==> src/rtl/muldiv_sequencer.sv <==
// Multi-cycle RV32M multiply/divide unit: radix-2 shift-add multiply and restoring
// divide, one operation at a time behind START/READY and RESULT_VALID/RESULT_READY.
module muldiv_sequencer #(
  parameter int WIDTH = 32
) (
  input  logic             CLK,
  input  logic             RESET,
  input  logic             START,
  output logic             READY,
  input  logic [4:0]       SELECT,
  input  logic [WIDTH-1:0] DATA1,
  input  logic [WIDTH-1:0] DATA2,
  input  logic             KILL,
  output logic [WIDTH-1:0] RESULT,
  output logic             RESULT_VALID,
  input  logic             RESULT_READY,
  output logic             BUSY
);

  localparam int CW = (WIDTH > 1) ? $clog2(WIDTH) : 1;
  localparam logic [CW-1:0] LAST = CW'(WIDTH - 1);
  localparam logic [WIDTH-1:0] MOST_NEG = {1'b1, {(WIDTH-1){1'b0}}};

  typedef enum logic [2:0] {S_IDLE, S_PREP, S_CALC, S_FIX, S_DONE} state_t;

  state_t           state_reg, state_next;
  logic [4:0]       op_reg, op_next;
  logic [WIDTH-1:0] a_reg, a_next;
  logic [WIDTH-1:0] b_reg, b_next;
  logic             neg_a_reg, neg_a_next;
  logic             neg_b_reg, neg_b_next;
  logic             special_reg, special_next;
  logic [WIDTH-1:0] hi_reg, hi_next;
  logic [WIDTH-1:0] lo_reg, lo_next;
  logic [WIDTH-1:0] mcand_reg, mcand_next;
  logic [CW-1:0]    count_reg, count_next;
  logic [WIDTH-1:0] result_reg, result_next;

  logic [2:0] func3;
  logic       is_m, is_div, signed_a, signed_b;

  assign func3    = op_reg[4:2];
  assign is_m     = (op_reg[1:0] == 2'b01);
  assign is_div   = func3[2];
  assign signed_a = (func3 == 3'b001) || (func3 == 3'b010) ||
                    (func3 == 3'b100) || (func3 == 3'b110);
  assign signed_b = (func3 == 3'b001) || (func3 == 3'b100) || (func3 == 3'b110);

  logic             sign_a, sign_b;
  logic [WIDTH-1:0] mag_a, mag_b;

  assign sign_a = signed_a & a_reg[WIDTH-1];
  assign sign_b = signed_b & b_reg[WIDTH-1];
  assign mag_a  = sign_a ? -a_reg : a_reg;
  assign mag_b  = sign_b ? -b_reg : b_reg;

  // Multiply: {hi,lo} shifts right; lo starts as the multiplier and fills with product bits.
  logic [WIDTH-1:0] addend;
  logic [WIDTH:0]   add_sum;

  assign addend  = lo_reg[0] ? mcand_reg : '0;
  assign add_sum = {1'b0, hi_reg} + {1'b0, addend};

  // Divide: hi is the partial remainder, lo shifts the dividend out and the quotient in.
  logic [WIDTH:0]   shifted;
  logic             fits;
  logic [WIDTH-1:0] diff;

  assign shifted = {hi_reg, lo_reg[WIDTH-1]};
  assign fits    = (shifted >= {1'b0, mcand_reg});
  assign diff    = shifted[WIDTH-1:0] - mcand_reg;

  logic [2*WIDTH-1:0] prod, prod_fix;
  logic [WIDTH-1:0]   quo_fix, rem_fix, final_word;

  assign prod     = {hi_reg, lo_reg};
  assign prod_fix = (neg_a_reg ^ neg_b_reg) ? -prod : prod;
  assign quo_fix  = (neg_a_reg ^ neg_b_reg) ? -lo_reg : lo_reg;
  assign rem_fix  = neg_a_reg ? -hi_reg : hi_reg;

  always_comb begin
    final_word = '0;
    if (special_reg)
      final_word = hi_reg;
    else if (is_div)
      final_word = func3[1] ? rem_fix : quo_fix;
    else if (func3 == 3'b000)
      final_word = prod_fix[WIDTH-1:0];
    else
      final_word = prod_fix[2*WIDTH-1:WIDTH];
  end

  always_comb begin
    state_next   = state_reg;
    op_next      = op_reg;
    a_next       = a_reg;
    b_next       = b_reg;
    neg_a_next   = neg_a_reg;
    neg_b_next   = neg_b_reg;
    special_next = special_reg;
    hi_next      = hi_reg;
    lo_next      = lo_reg;
    mcand_next   = mcand_reg;
    count_next   = count_reg;
    result_next  = result_reg;

    if (KILL && (state_reg != S_IDLE)) begin
      state_next = S_IDLE;
    end else begin
      case (state_reg)
        S_IDLE: begin
          if (START && !KILL) begin
            op_next    = SELECT;
            a_next     = DATA1;
            b_next     = DATA2;
            state_next = S_PREP;
          end
        end
        S_PREP: begin
          neg_a_next   = sign_a;
          neg_b_next   = sign_b;
          hi_next      = '0;
          count_next   = '0;
          lo_next      = is_div ? mag_a : mag_b;
          mcand_next   = is_div ? mag_b : mag_a;
          special_next = 1'b1;
          state_next   = S_FIX;
          // Special results are parked in hi so FIX can pick them up unchanged.
          if (!is_m)
            hi_next = '0;
          else if (is_div && (b_reg == '0))
            hi_next = func3[1] ? a_reg : '1;
          else if (is_div && !func3[0] && (a_reg == MOST_NEG) && (b_reg == '1))
            hi_next = func3[1] ? '0 : a_reg;
          else begin
            special_next = 1'b0;
            state_next   = S_CALC;
          end
        end
        S_CALC: begin
          if (is_div) begin
            hi_next = fits ? diff : shifted[WIDTH-1:0];
            lo_next = {lo_reg[WIDTH-2:0], fits};
          end else begin
            hi_next = add_sum[WIDTH:1];
            lo_next = {add_sum[0], lo_reg[WIDTH-1:1]};
          end
          count_next = count_reg + 1'b1;
          if (count_reg == LAST)
            state_next = S_FIX;
        end
        S_FIX: begin
          result_next = final_word;
          state_next  = S_DONE;
        end
        S_DONE: begin
          if (RESULT_READY)
            state_next = S_IDLE;
        end
        default: state_next = S_IDLE;
      endcase
    end
  end

  always_ff @(posedge CLK) begin
    if (RESET) begin
      state_reg   <= S_IDLE;
      op_reg      <= '0;
      a_reg       <= '0;
      b_reg       <= '0;
      neg_a_reg   <= 1'b0;
      neg_b_reg   <= 1'b0;
      special_reg <= 1'b0;
      hi_reg      <= '0;
      lo_reg      <= '0;
      mcand_reg   <= '0;
      count_reg   <= '0;
      result_reg  <= '0;
    end else begin
      state_reg   <= state_next;
      op_reg      <= op_next;
      a_reg       <= a_next;
      b_reg       <= b_next;
      neg_a_reg   <= neg_a_next;
      neg_b_reg   <= neg_b_next;
      special_reg <= special_next;
      hi_reg      <= hi_next;
      lo_reg      <= lo_next;
      mcand_reg   <= mcand_next;
      count_reg   <= count_next;
      result_reg  <= result_next;
    end
  end

  assign READY        = (state_reg == S_IDLE);
  assign BUSY         = ~READY;
  assign RESULT_VALID = (state_reg == S_DONE);
  assign RESULT       = result_reg;

endmodule

==> config.mk <==
export PLATFORM = asap7
export DESIGN_NAME = muldiv_sequencer
export DESIGN_NICKNAME = d
export VERILOG_FILES = /design/src/rtl/muldiv_sequencer.sv
export SDC_FILE = /design/constraint.sdc
export NUM_CORES = 1
export LEC_CHECK = 0
export BUFFER_PORTS_ARGS = -buffer_cell BUFx3_ASAP7_75t_R
export CAP_MARGIN = 30
export CORE_UTILIZATION = 50
export CORNER = BC
export DETAILED_ROUTE_END_ITERATION = 16
export GPL_ROUTABILITY_DRIVEN = 0
export PLACE_DENSITY_LB_ADDON = 0.05
export SYNTH_ARGS = -nofsm -noshare
export SYNTH_HDL_FRONTEND = slang
export SYNTH_SLANG_ARGS = --single-unit
export TNS_END_PERCENT = 30
==> constraint.sdc <==
# times in ps, capacitances in fF
create_clock -name CLK -period 519 [get_ports CLK]
set_clock_uncertainty 20 [all_clocks]
set_input_delay 51.9 -clock CLK [delete_from_list [all_inputs] [get_ports CLK]]
set_output_delay 51.9 -clock CLK [all_outputs]
set_load 1 [all_outputs]
After elaboration in Yosys (flattened, before gate mapping)
Cells that the tools add are included.
{"block": "classes", "add_sub_neg": 8, "order_cmp": 1, "n_eq_ne": 15, "mux": 33, "bitwise_logic": 5, "n_reduce_logical": 24}
{"operator": "2-to-1 mux 32 bit", "n": 19}
{"operator": "negation 32 bit", "n": 4}
{"operator": "one-hot mux 32 bit (2 select lines)", "n": 2}
{"operator": "== test 32 bit, second input constant", "n": 2}
{"operator": "2-to-1 mux 64 bit", "n": 1}
{"operator": "negation 64 bit", "n": 1}
{"operator": "adder 32 x 32 -> 33 bit", "n": 1}
{"operator": "greater-or-equal comparator 33 x 32 -> 1 bit", "n": 1}
{"operator": "logical NOT 32 bit", "n": 1}
{"operator": "subtractor 32 bit", "n": 1}
{"operator": "one-hot mux 3 bit (5 select lines)", "n": 1}
{"operator": "one-hot mux 5 bit (2 select lines)", "n": 1}
{"operator": "== test 3 x 2 -> 1 bit, second input constant", "n": 3}
{"operator": "== test 3 bit, second input constant", "n": 3}
{"operator": "2-to-1 mux 3 bit", "n": 3}
{"operator": "== test 3 x 1 -> 1 bit, second input constant", "n": 2}
{"operator": "logical AND 1 bit", "n": 6}
{"operator": "logical NOT 3 bit", "n": 2}
{"operator": "2-to-1 mux 1 bit", "n": 6}
{"operator": "AND reduction 2 bit", "n": 3}
{"operator": "AND reduction 3 bit", "n": 2}
{"operator": "adder 5 x 1 -> 5 bit, second input constant", "n": 1}
{"operator": "== test 5 bit, second input constant", "n": 1}
{"operator": "logical OR 1 bit", "n": 5}
{"operator": "10 further kinds", "n": 14}
{"block": "word_totals", "reg_bits": 208, "output_inout_bits": 35}

Longest topological paths before layout
Gate-level depths: netlist (run 1).
{"block": "depth", "word_depth": 8, "mapped_depth": 18, "depth_no_buf": 14}

Worst setup path after synthesis (run 1)
No wires, ideal clock.
{"block": "synth_path", "path_kind": "reg-to-reg", "start": "register lo_reg[0]", "end": "register hi_reg[25]", "arrival_ps": 435.0, "required_time_ps": 490.2, "path_slack_ps": 55.3, "stages_incl_launch_ff": 19, "n_path_buf": 5, "cell_sequence": "DFFHQNx1 BUFx2 BUFx2 BUFx2 BUFx2 BUFx2 OR2x2 FAx1 INVx1 AO21x1 OA33x2 AND3x1 OAI21x1 AOI22x1 OA31x2 OA22x2 XNOR2x2 AO221x1 AO22x1"}
{"block": "synth_between", "elab_chain_cells": 4}
{"element": "start, declared", "line": "34", "source": "logic [WIDTH-1:0] lo_reg, lo_next;"}
{"element": "start signal, assigned", "line": "188", "source": "lo_reg <= lo_next;"}
{"element": "2-to-1 mux 32 bit", "line": "61", "source": "assign addend = lo_reg[0] ? mcand_reg : '0;"}
{"element": "adder 32 x 32 -> 33 bit", "line": "62", "source": "assign add_sum = {1'b0, hi_reg} + {1'b0, addend};"}
{"element": "2-to-1 mux 32 bit", "line": "141", "source": "if (is_div) begin"}
{"element": "one-hot mux 32 bit (2 select lines)", "line": "110", "source": "case (state_reg)"}
{"element": "end signal, assigned", "line": "187", "source": "hi_reg <= hi_next;"}
{"element": "end, declared", "line": "33", "source": "logic [WIDTH-1:0] hi_reg, hi_next;"}
No other way between the ends.
A chain may end at the register's enable or synchronous reset.

Worst setup path after layout (run 1)
{"block": "layout_path", "start": "register hi_reg[13]", "end": "register hi_reg[5]"}
{"block": "layout_between", "elab_chain_cells": 4}
{"element": "greater-or-equal comparator 33 x 32 -> 1 bit", "line": "70", "source": "assign fits = (shifted >= {1'b0, mcand_reg});"}
{"element": "2-to-1 mux 32 bit", "line": "142", "source": "hi_next = fits ? diff : shifted[WIDTH-1:0];"}
{"element": "2-to-1 mux 32 bit", "line": "141"}
{"element": "one-hot mux 32 bit (2 select lines)", "line": "110"}
No other way between the ends.

==> results.md, run 1 <==
* Status: finished clean
* IO Pins at 109
* Clock latency reported for the late side of the worst-skew pair at 67 ps
* Syn_nets at 2605
* Antenna-violating nets left at 0
* CP max FO at 34
* Worst Path Required at 554 ps
* Share of cells above drive strength 1 at 0.456
* Drt total wl at 9260 µm
* Max cap viols at 0
* First-pass GRT wire length at 13200 µm
* Crit share post-route at 0.849
* Pwr Density at 6170 nW/µm²
* Fmax at 2270 MHz
* Clock Path Buffers at 3
* CP Launch Point: hi_reg[13]
* Mapped Avg Cell Area at 0.120 µm²
* N_diodes at 0
* Max_slew headroom at 0.245
* Hold Crit Start: DATA1[25]
* Number of DRC markers in iteration 0 at 725
* DR WL/cell at 3.32 µm
* Gr ovfl total at 0
* Net switching power figure at 0.641 mW
* Final Hold Fails at 0
* Synthesis Warnings at 1
* Die footprint at 707 µm²
* Port Buf Inserts at 108
* Final Max Slew Viols at 0
* Vert. Die Dim at 26.6 µm
* DRT Pass-1 Iters at 5
* P_int at 1.33 mW
* Tmin final at 440 ps
* Max H-tree Level at 1
* Vias per cell at 8.95
* Setup TNS at 0 ps
* Unrepaired setup endpoints after global routing: no
* CTS buffer count at 15
* Worst Hold Class: input pin to flop
* Pin count of the biggest net entering global routing at 144
* Via Count at 24900
* Clock transition at the registers of the reported paths at 19 ps
* Die width at 26.6 µm
* Root Driver: BUFx8
* Leak at 237 nW
* Hpwl dp at 6690 µm
* Seq pwr share at 0.350
* Area delta synth->final at 5.60%
* CTS tree: done
* Ys async rst share at 0
* Startpoint Class: flop
* Mapped cell area at 302 µm²
* Cell row count at 90
* Worst flop-to-flop path startpoint: hi_reg[13]
* Combinational Power Share at 0.363
* #FFs+latches synth at 208
* Tot Pwr at 1.97 mW
* Setup CP Type: flop to flop
* CP Data Arrival Time at 476 ps
* Aggregate global-route resource usage at 0.152
* Clock sinks at 208
* Core footprint at 596 µm²
* Worst-Margin Slew at 242 ps
* DRC viols at 0
* Seq/Total Area, Yosys at 0.201
* Vias in the first global route at 21300
* Initial Util at 0.508
* Post-synthesis cell count at 2529
* Distinct cells, synth at 49
* Top_reg_cell synth: DFFHQNx1
* Clock share of power at 0.287
* Final setup violation count at 0
* Sw Share at 0.326
* Utilization after layout at 0.536
* CTS-repair resized insts at 0
* VDD IR-drop max at 2570 µV
* Nets@finish at 2675
* Critical Path Sink Type: flop
[cell usage in the layout (no fill, tap or decap), drive strengths merged, types with 42 or more instances in the layout]
cell type	n
OR2	61
XOR2	62
NOR2	150
INV	148
NAND2	190
AO221	48
XNOR2	236
AND3	104
AO21	295
OR3	42
AO32	50
BUF	301
MAJ	42
OA21	86
DFFHQN	208
AND2	181
OA211	169
[power by group through the flow]
stage / sequential, mW / clock [mW] / combinational (mW)
2_1_floorplan: 0.681 / 0 / 0.622
3_3_place_gp: 0.707 / 0 / 0.677
3_5_place_dp: 0.707 / 0 / 0.679
4_1_cts: 0.688 / 0.569 / 0.704
5_1_grt: 0.690 / 0.585 / 0.732
6_report: 0.688 / 0.566 / 0.715
[critical path, cell delays in order, from the launching register on]
cell and delay, ps:
DFFHQNx1 80, INVx1 34, AO22x1 32, AO32x1 24, AO221x1 26, OA21x2 19
OR3x2 30, AO21x2 55, AND2x2 36, XNOR2x2 20, OA211x2 18, OA21x2 16
[Yosys cell counts, types with 5 or more instances]
| cell | n | share of area |
|---|---|---|
| AND2x2 | 178 | 0.051 |
| AND3x1 | 99 | 0.029 |
| AND4x1 | 34 | 0.011 |
| AND5x1 | 12 | 0.0046 |
| AO21x1 | 292 | 0.084 |
| AO221x1 | 48 | 0.023 |
| AO22x1 | 14 | 0.0061 |
| AO32x1 | 50 | 0.019 |
| AOI211x1 | 24 | 0.014 |
| AOI21x1 | 25 | 0.0096 |
| AOI221x1 | 6 | 0.0041 |
| BUFx2 | 196 | 0.047 |
| BUFx3 | 16 | 0.0046 |
| BUFx4f | 6 | 0.0023 |
| BUFx6f | 6 | 0.0029 |
| DFFHQNx1 | 208 | 0.20 |
| INVx1 | 142 | 0.021 |
| INVx2 | 5 | 0.00096 |
| MAJx2 | 42 | 0.018 |
| NAND2x1 | 190 | 0.055 |
| NOR2x1 | 150 | 0.043 |
| OA211x2 | 169 | 0.065 |
| OA21x2 | 86 | 0.029 |
| OA222x2 | 29 | 0.017 |
| OA22x2 | 5 | 0.0024 |
| OAI21x1 | 36 | 0.014 |
| OAI22x1 | 11 | 0.0053 |
| OR2x2 | 61 | 0.018 |
| OR3x1 | 40 | 0.012 |
| OR4x1 | 12 | 0.0041 |
| XNOR2x1 | 18 | 0.010 |
| XNOR2x2 | 218 | 0.12 |
| XOR2x2 | 62 | 0.033 |
[cell families after synthesis]
kind of cell | after synthesis | synth area share
AND/OR/NAND/NOR | 796 | 0.239
flip-flops | 208 | 0.201
AO/OA/AOI/OAI | 811 | 0.303
buffers and inverters | 372 | 0.0795
adder cells (fa/ha/maj) | 44 | 0.0196
XOR/XNOR | 298 | 0.159
[area by class of cell]
type	count	area (µm²)
Clock inverter	2	0.423
Fill cell	3137	276
Clock buffer	23	5.89
Sequential cell	208	60.7
Inverter	147	6.55
Tap cell	180	5.25
Multi-Input combinational cell	1949	218
Timing Repair Buffer	278	22.7
[metrics by stage]
| stage | hold slack (ps) | instance area, µm² | cells | worst slack, ps |
|---|---|---|---|---|
| 4_1_cts | 3.16 | 319 | 2787 | 99.1 |
| 3_5_place_dp | 15.6 | 302 | 2618 | 97.1 |
| 5_1_grt | 4.39 | 319 | 2787 | 76.9 |
| 2_1_floorplan | 14.4 | 302 | 2529 | 55.3 |
| 6_report | 6.71 | 319 | 2787 | 78.6 |
| 3_3_place_gp | 15.4 | 302 | 2618 | 100 |
[metal layers]
metal / share of wire / vias up / track usage / routed length (µm)
M1: - / 9017 / - / -
M2: 0.38 / 13900 / 0.360 / 3480
M3: 0.49 / 1853 / 0.316 / 4560
M4: 0.11 / 197 / 0.0324 / 1000
M5: 0.023 / 2 / 0.0231 / 217
M6: 0 / 0 / 0 / 0
M7: 0 / - / 0.00119 / 0
[what timing repair did]
item,4_1_cts,5_1_grt
hold endpoints to repair,76,0
setup buffers,0,0
hold buffers,144,0
[worst paths after layout]
| path | endpoint | slack [ps] | cells past startpoint |
|---|---|---|---|
| setup / recovery | hi_reg[5] | 79 | 11 |
| hold / removal | a_reg[25] | 7 | 4 |
| setup reg to reg | hi_reg[5] | 79 | 11 |
| hold reg to reg | RESULT[27] | 16 | 1 |
No activity file was read; power rests on OpenSTA's default activity.
==> run 2: changes to the inputs <==
- ABC_AREA: unset -> 1
- clock period: 519 -> 350 ps (I/O delays scaled with it)
==> run 2 against run 1 <==
Against the previous run: global-route usage is 1.3 points higher; clock-buffer cell count shrank 2; clock power increased by 55%; utilization is 2.1 points higher; register-to-register slack worse by 69 ps; synthesized area grew 21%; critical path type unchanged; largest cell class unchanged; largest power group unchanged.
==> results.md, run 2 <==
* Sw Share at 0.511 (+0.185)
* Antenna-violating nets left at 0 (unchanged)
* Share of cells above drive strength 1 at 0.331 (-0.126)
* Fill count at 3954 (+26%)
* Most common cell after layout, fill and taps aside: NAND2x1
* Hpwl dp at 9500 µm (+42%)
* Tmin final at 341 ps (-99.7 ps)
* CTS tree: done
* Area delta synth->final at 10.0%
* Critical Path Sink Type: flop
* CP Data Arrival Time at 374 ps (-102 ps)
* Gr ovfl total at 0 (unchanged)
* Root Driver: BUFx8
* Startpoint Class: flop
* Top cells by count, synth: NAND2x1, INVx1, NOR2x1
* Top_reg_cell synth: DFFHQNx1
* Final Hold Fails at 0 (unchanged)
* Aggregate global-route resource usage at 0.165 (+0.0129)
* Core footprint at 722 µm² (+21%)
* Seq/Total Area, Yosys at 0.166 (-0.0345)
* Number of DRC markers in iteration 0 at 501 (-31%)
* Area leader, netlist: DFFHQNx1
* Die footprint at 843 µm² (+19%)
* M3 wire len at 5600 µm (+23%)
* Clock transition at the registers of the reported paths at 15 ps (-4 ps)
* CTS buffer count at 15 (unchanged)
* Worst Path Required at 383 ps (-171 ps)
* Placed cell count at 3590 (+37%)
* CTS-repair resized insts at 0 (unchanged)
* Pwr Density at 18700 nW/µm² (+200%)
* DRC viols at 0 (unchanged)
* Port Buf Inserts at 108 (unchanged)
* Vert. Die Dim at 29.0 µm (+9.2%)
* VDD IR-drop max at 11800 µV (+360%)
* Status: finished clean
* Combinational Power Share at 0.717 (+0.354)
* Vias per cell at 8.06 (-9.9%)
* Ys async rst share at 0 (unchanged)
* P_int at 3.68 mW (+180%)
* Final cell count without fillers at 3863 (+39%)
* Clock latency reported for the late side of the worst-skew pair at 66 ps (about the same)
* Crit share post-route at 0.974 (+0.125)
* Synth top area cells: DFFHQNx1, NAND2x1, AOI21x1
* Final Max Slew Viols at 0 (unchanged)
* Clock sinks at 208 (unchanged)
* Setup TNS at 0 ps (unchanged)
* Final Cell Area at 402 µm² (+26%)
* Net switching power figure at 3.84 mW (+500%)
* Clock share of power at 0.117 (-0.170)
* Final setup violation count at 0 (unchanged)
* Count leader, synth: NAND2x1
* Nets@finish at 3683 (+38%)
* Footprint of the multi-input gates at 270 µm² (+24%)
* First-pass GRT wire length at 16800 µm (+27%)
* Cell row count at 99 (+10%)
* Placement Cell Area at 377 µm² (+25%)
* DR WL/cell at 3.05 µm (-8.1%)
* Clock Path Buffers at 3 (unchanged)
* IO Pins at 109 (unchanged)
* Synthesis Warnings at 1 (unchanged)
* M2 wire length at 4260 µm (+23%)
* Unrepaired setup endpoints after global routing: no
* Setup CP Type: flop to flop
* Mapped cell area at 365 µm² (+21%)
* Pin count of the biggest net entering global routing at 95 (-34%)
* Initial Util at 0.506 (-0.00146)
* Via Count at 31100 (+25%)
* Most frequent cells in the layout: NAND2x1, INVx1, NOR2x1
* N_diodes at 0 (unchanged)
* Yosys top cell area share at 0.166 (-0.0345)
* Reg area at 60.7 µm² (about the same)
* Max Used Layer: M5
* Tot Pwr at 7.53 mW (+280%)
* Seq pwr share at 0.166 (-0.184)
* DR WL M4 at 1490 µm (+49%)
* Mapped Avg Cell Area at 0.110 µm² (-7.6%)
* Drt total wl at 11800 µm (+27%)
* Max cap viols at 0 (unchanged)
* Worst Hold Class: input pin to flop
* Max H-tree Level at 1 (unchanged)
* Die width at 29.0 µm (+9.2%)
* Vias in the first global route at 27400 (+29%)
* Syn_nets at 3382 (+30%)
* Post-synthesis cell count at 3306 (+31%)
* DRT Pass-1 Iters at 4 (-1)
* Max_slew headroom at 0.185 (-0.0592)
* CP max FO at 76 (+120%)
* Distinct cells, synth at 48 (-2.0%)
* Leak at 291 nW (+23%)
* Fmax at 2930 MHz (+29%)
* #FFs+latches synth at 208 (unchanged)
* Worst-Margin Slew at 261 ps (+18.9 ps)
==> run 2: through the flow <==
step,hold WS (ps),setup WS (ps),util
3_3_place_gp,20.6,28.8,0.522
2_1_floorplan,19.5,42.5,-
5_1_grt,1.02,7.47,0.557
3_5_place_dp,21.0,26.0,0.522
4_1_cts,0.165,26.0,0.557
6_report,3.16,9.26,0.557
==> run 2: layout make-up <==
type	instances	area share
tap	248	0.0180
sequential	208	0.151
multi-input combinational	2515	0.671
clock buffer	21	0.0153
clock inverter	4	0.00142
inverter	375	0.0419
timing repair buffer	492	0.101
==> run 2: kinds of logic after synthesis <==
| group | synth area share |
|---|---|
| buffers and inverters | 0.0954 |
| flip-flops | 0.166 |
| AO/OA/AOI/OAI | 0.342 |
| adder cells (fa/ha/maj) | 0.00148 |
| XOR/XNOR | 0.0819 |
| AND/OR/NAND/NOR | 0.313 |
==> run 2: path summary, 6_finish.rpt <==
kind | from | end | slack [ps] | cells after the start
hold / removal | DATA2[30] | b_reg[30] | 3 | 5
setup reg to reg | op_reg[4] | RESULT[0] | 9 | 7
setup / recovery | op_reg[4] | RESULT[0] | 9 | 7
hold reg to reg | count_reg[1] | count_reg[1] | 22 | 1
==> run 2: layer usage <==
| layer | GRT usage | vias up |
|---|---|---|
| M2 | 0.371 | 17300 |
| M7 | 0 | - |
| M1 | - | 11500 |
| M6 | 0 | 0 |
| M3 | 0.331 | 2068 |
| M5 | 0.0380 | 0 |
| M4 | 0.0629 | 254 |
==> run 2: power by group through the flow <==
stage | clock network, mW | registers, mW | logic [mW]
3_5_place_dp | 0 | 1.28 | 5.22
4_1_cts | 0.885 | 1.25 | 5.33
3_3_place_gp | 0 | 1.28 | 5.20
6_report | 0.878 | 1.25 | 5.40
5_1_grt | 0.910 | 1.26 | 5.56
2_1_floorplan | 0 | 1.21 | 4.64
==> run 2: critical path, cell delays in order, from the launching register on <==
cell	delay, ps
DFFHQNx3	59
BUFx6f	31
NOR2x1	24
INVx1	44
OA21x2	27
OA211x2	25
AO21x1	21
AOI21x1	10
==> run 2: timing repair <==
action | in CTS | in global routing
setup endpoints to repair | 0 | 0
hold endpoints to repair | 89 | 0
hold buffers | 248 | 0
setup buffers | 0 | 0
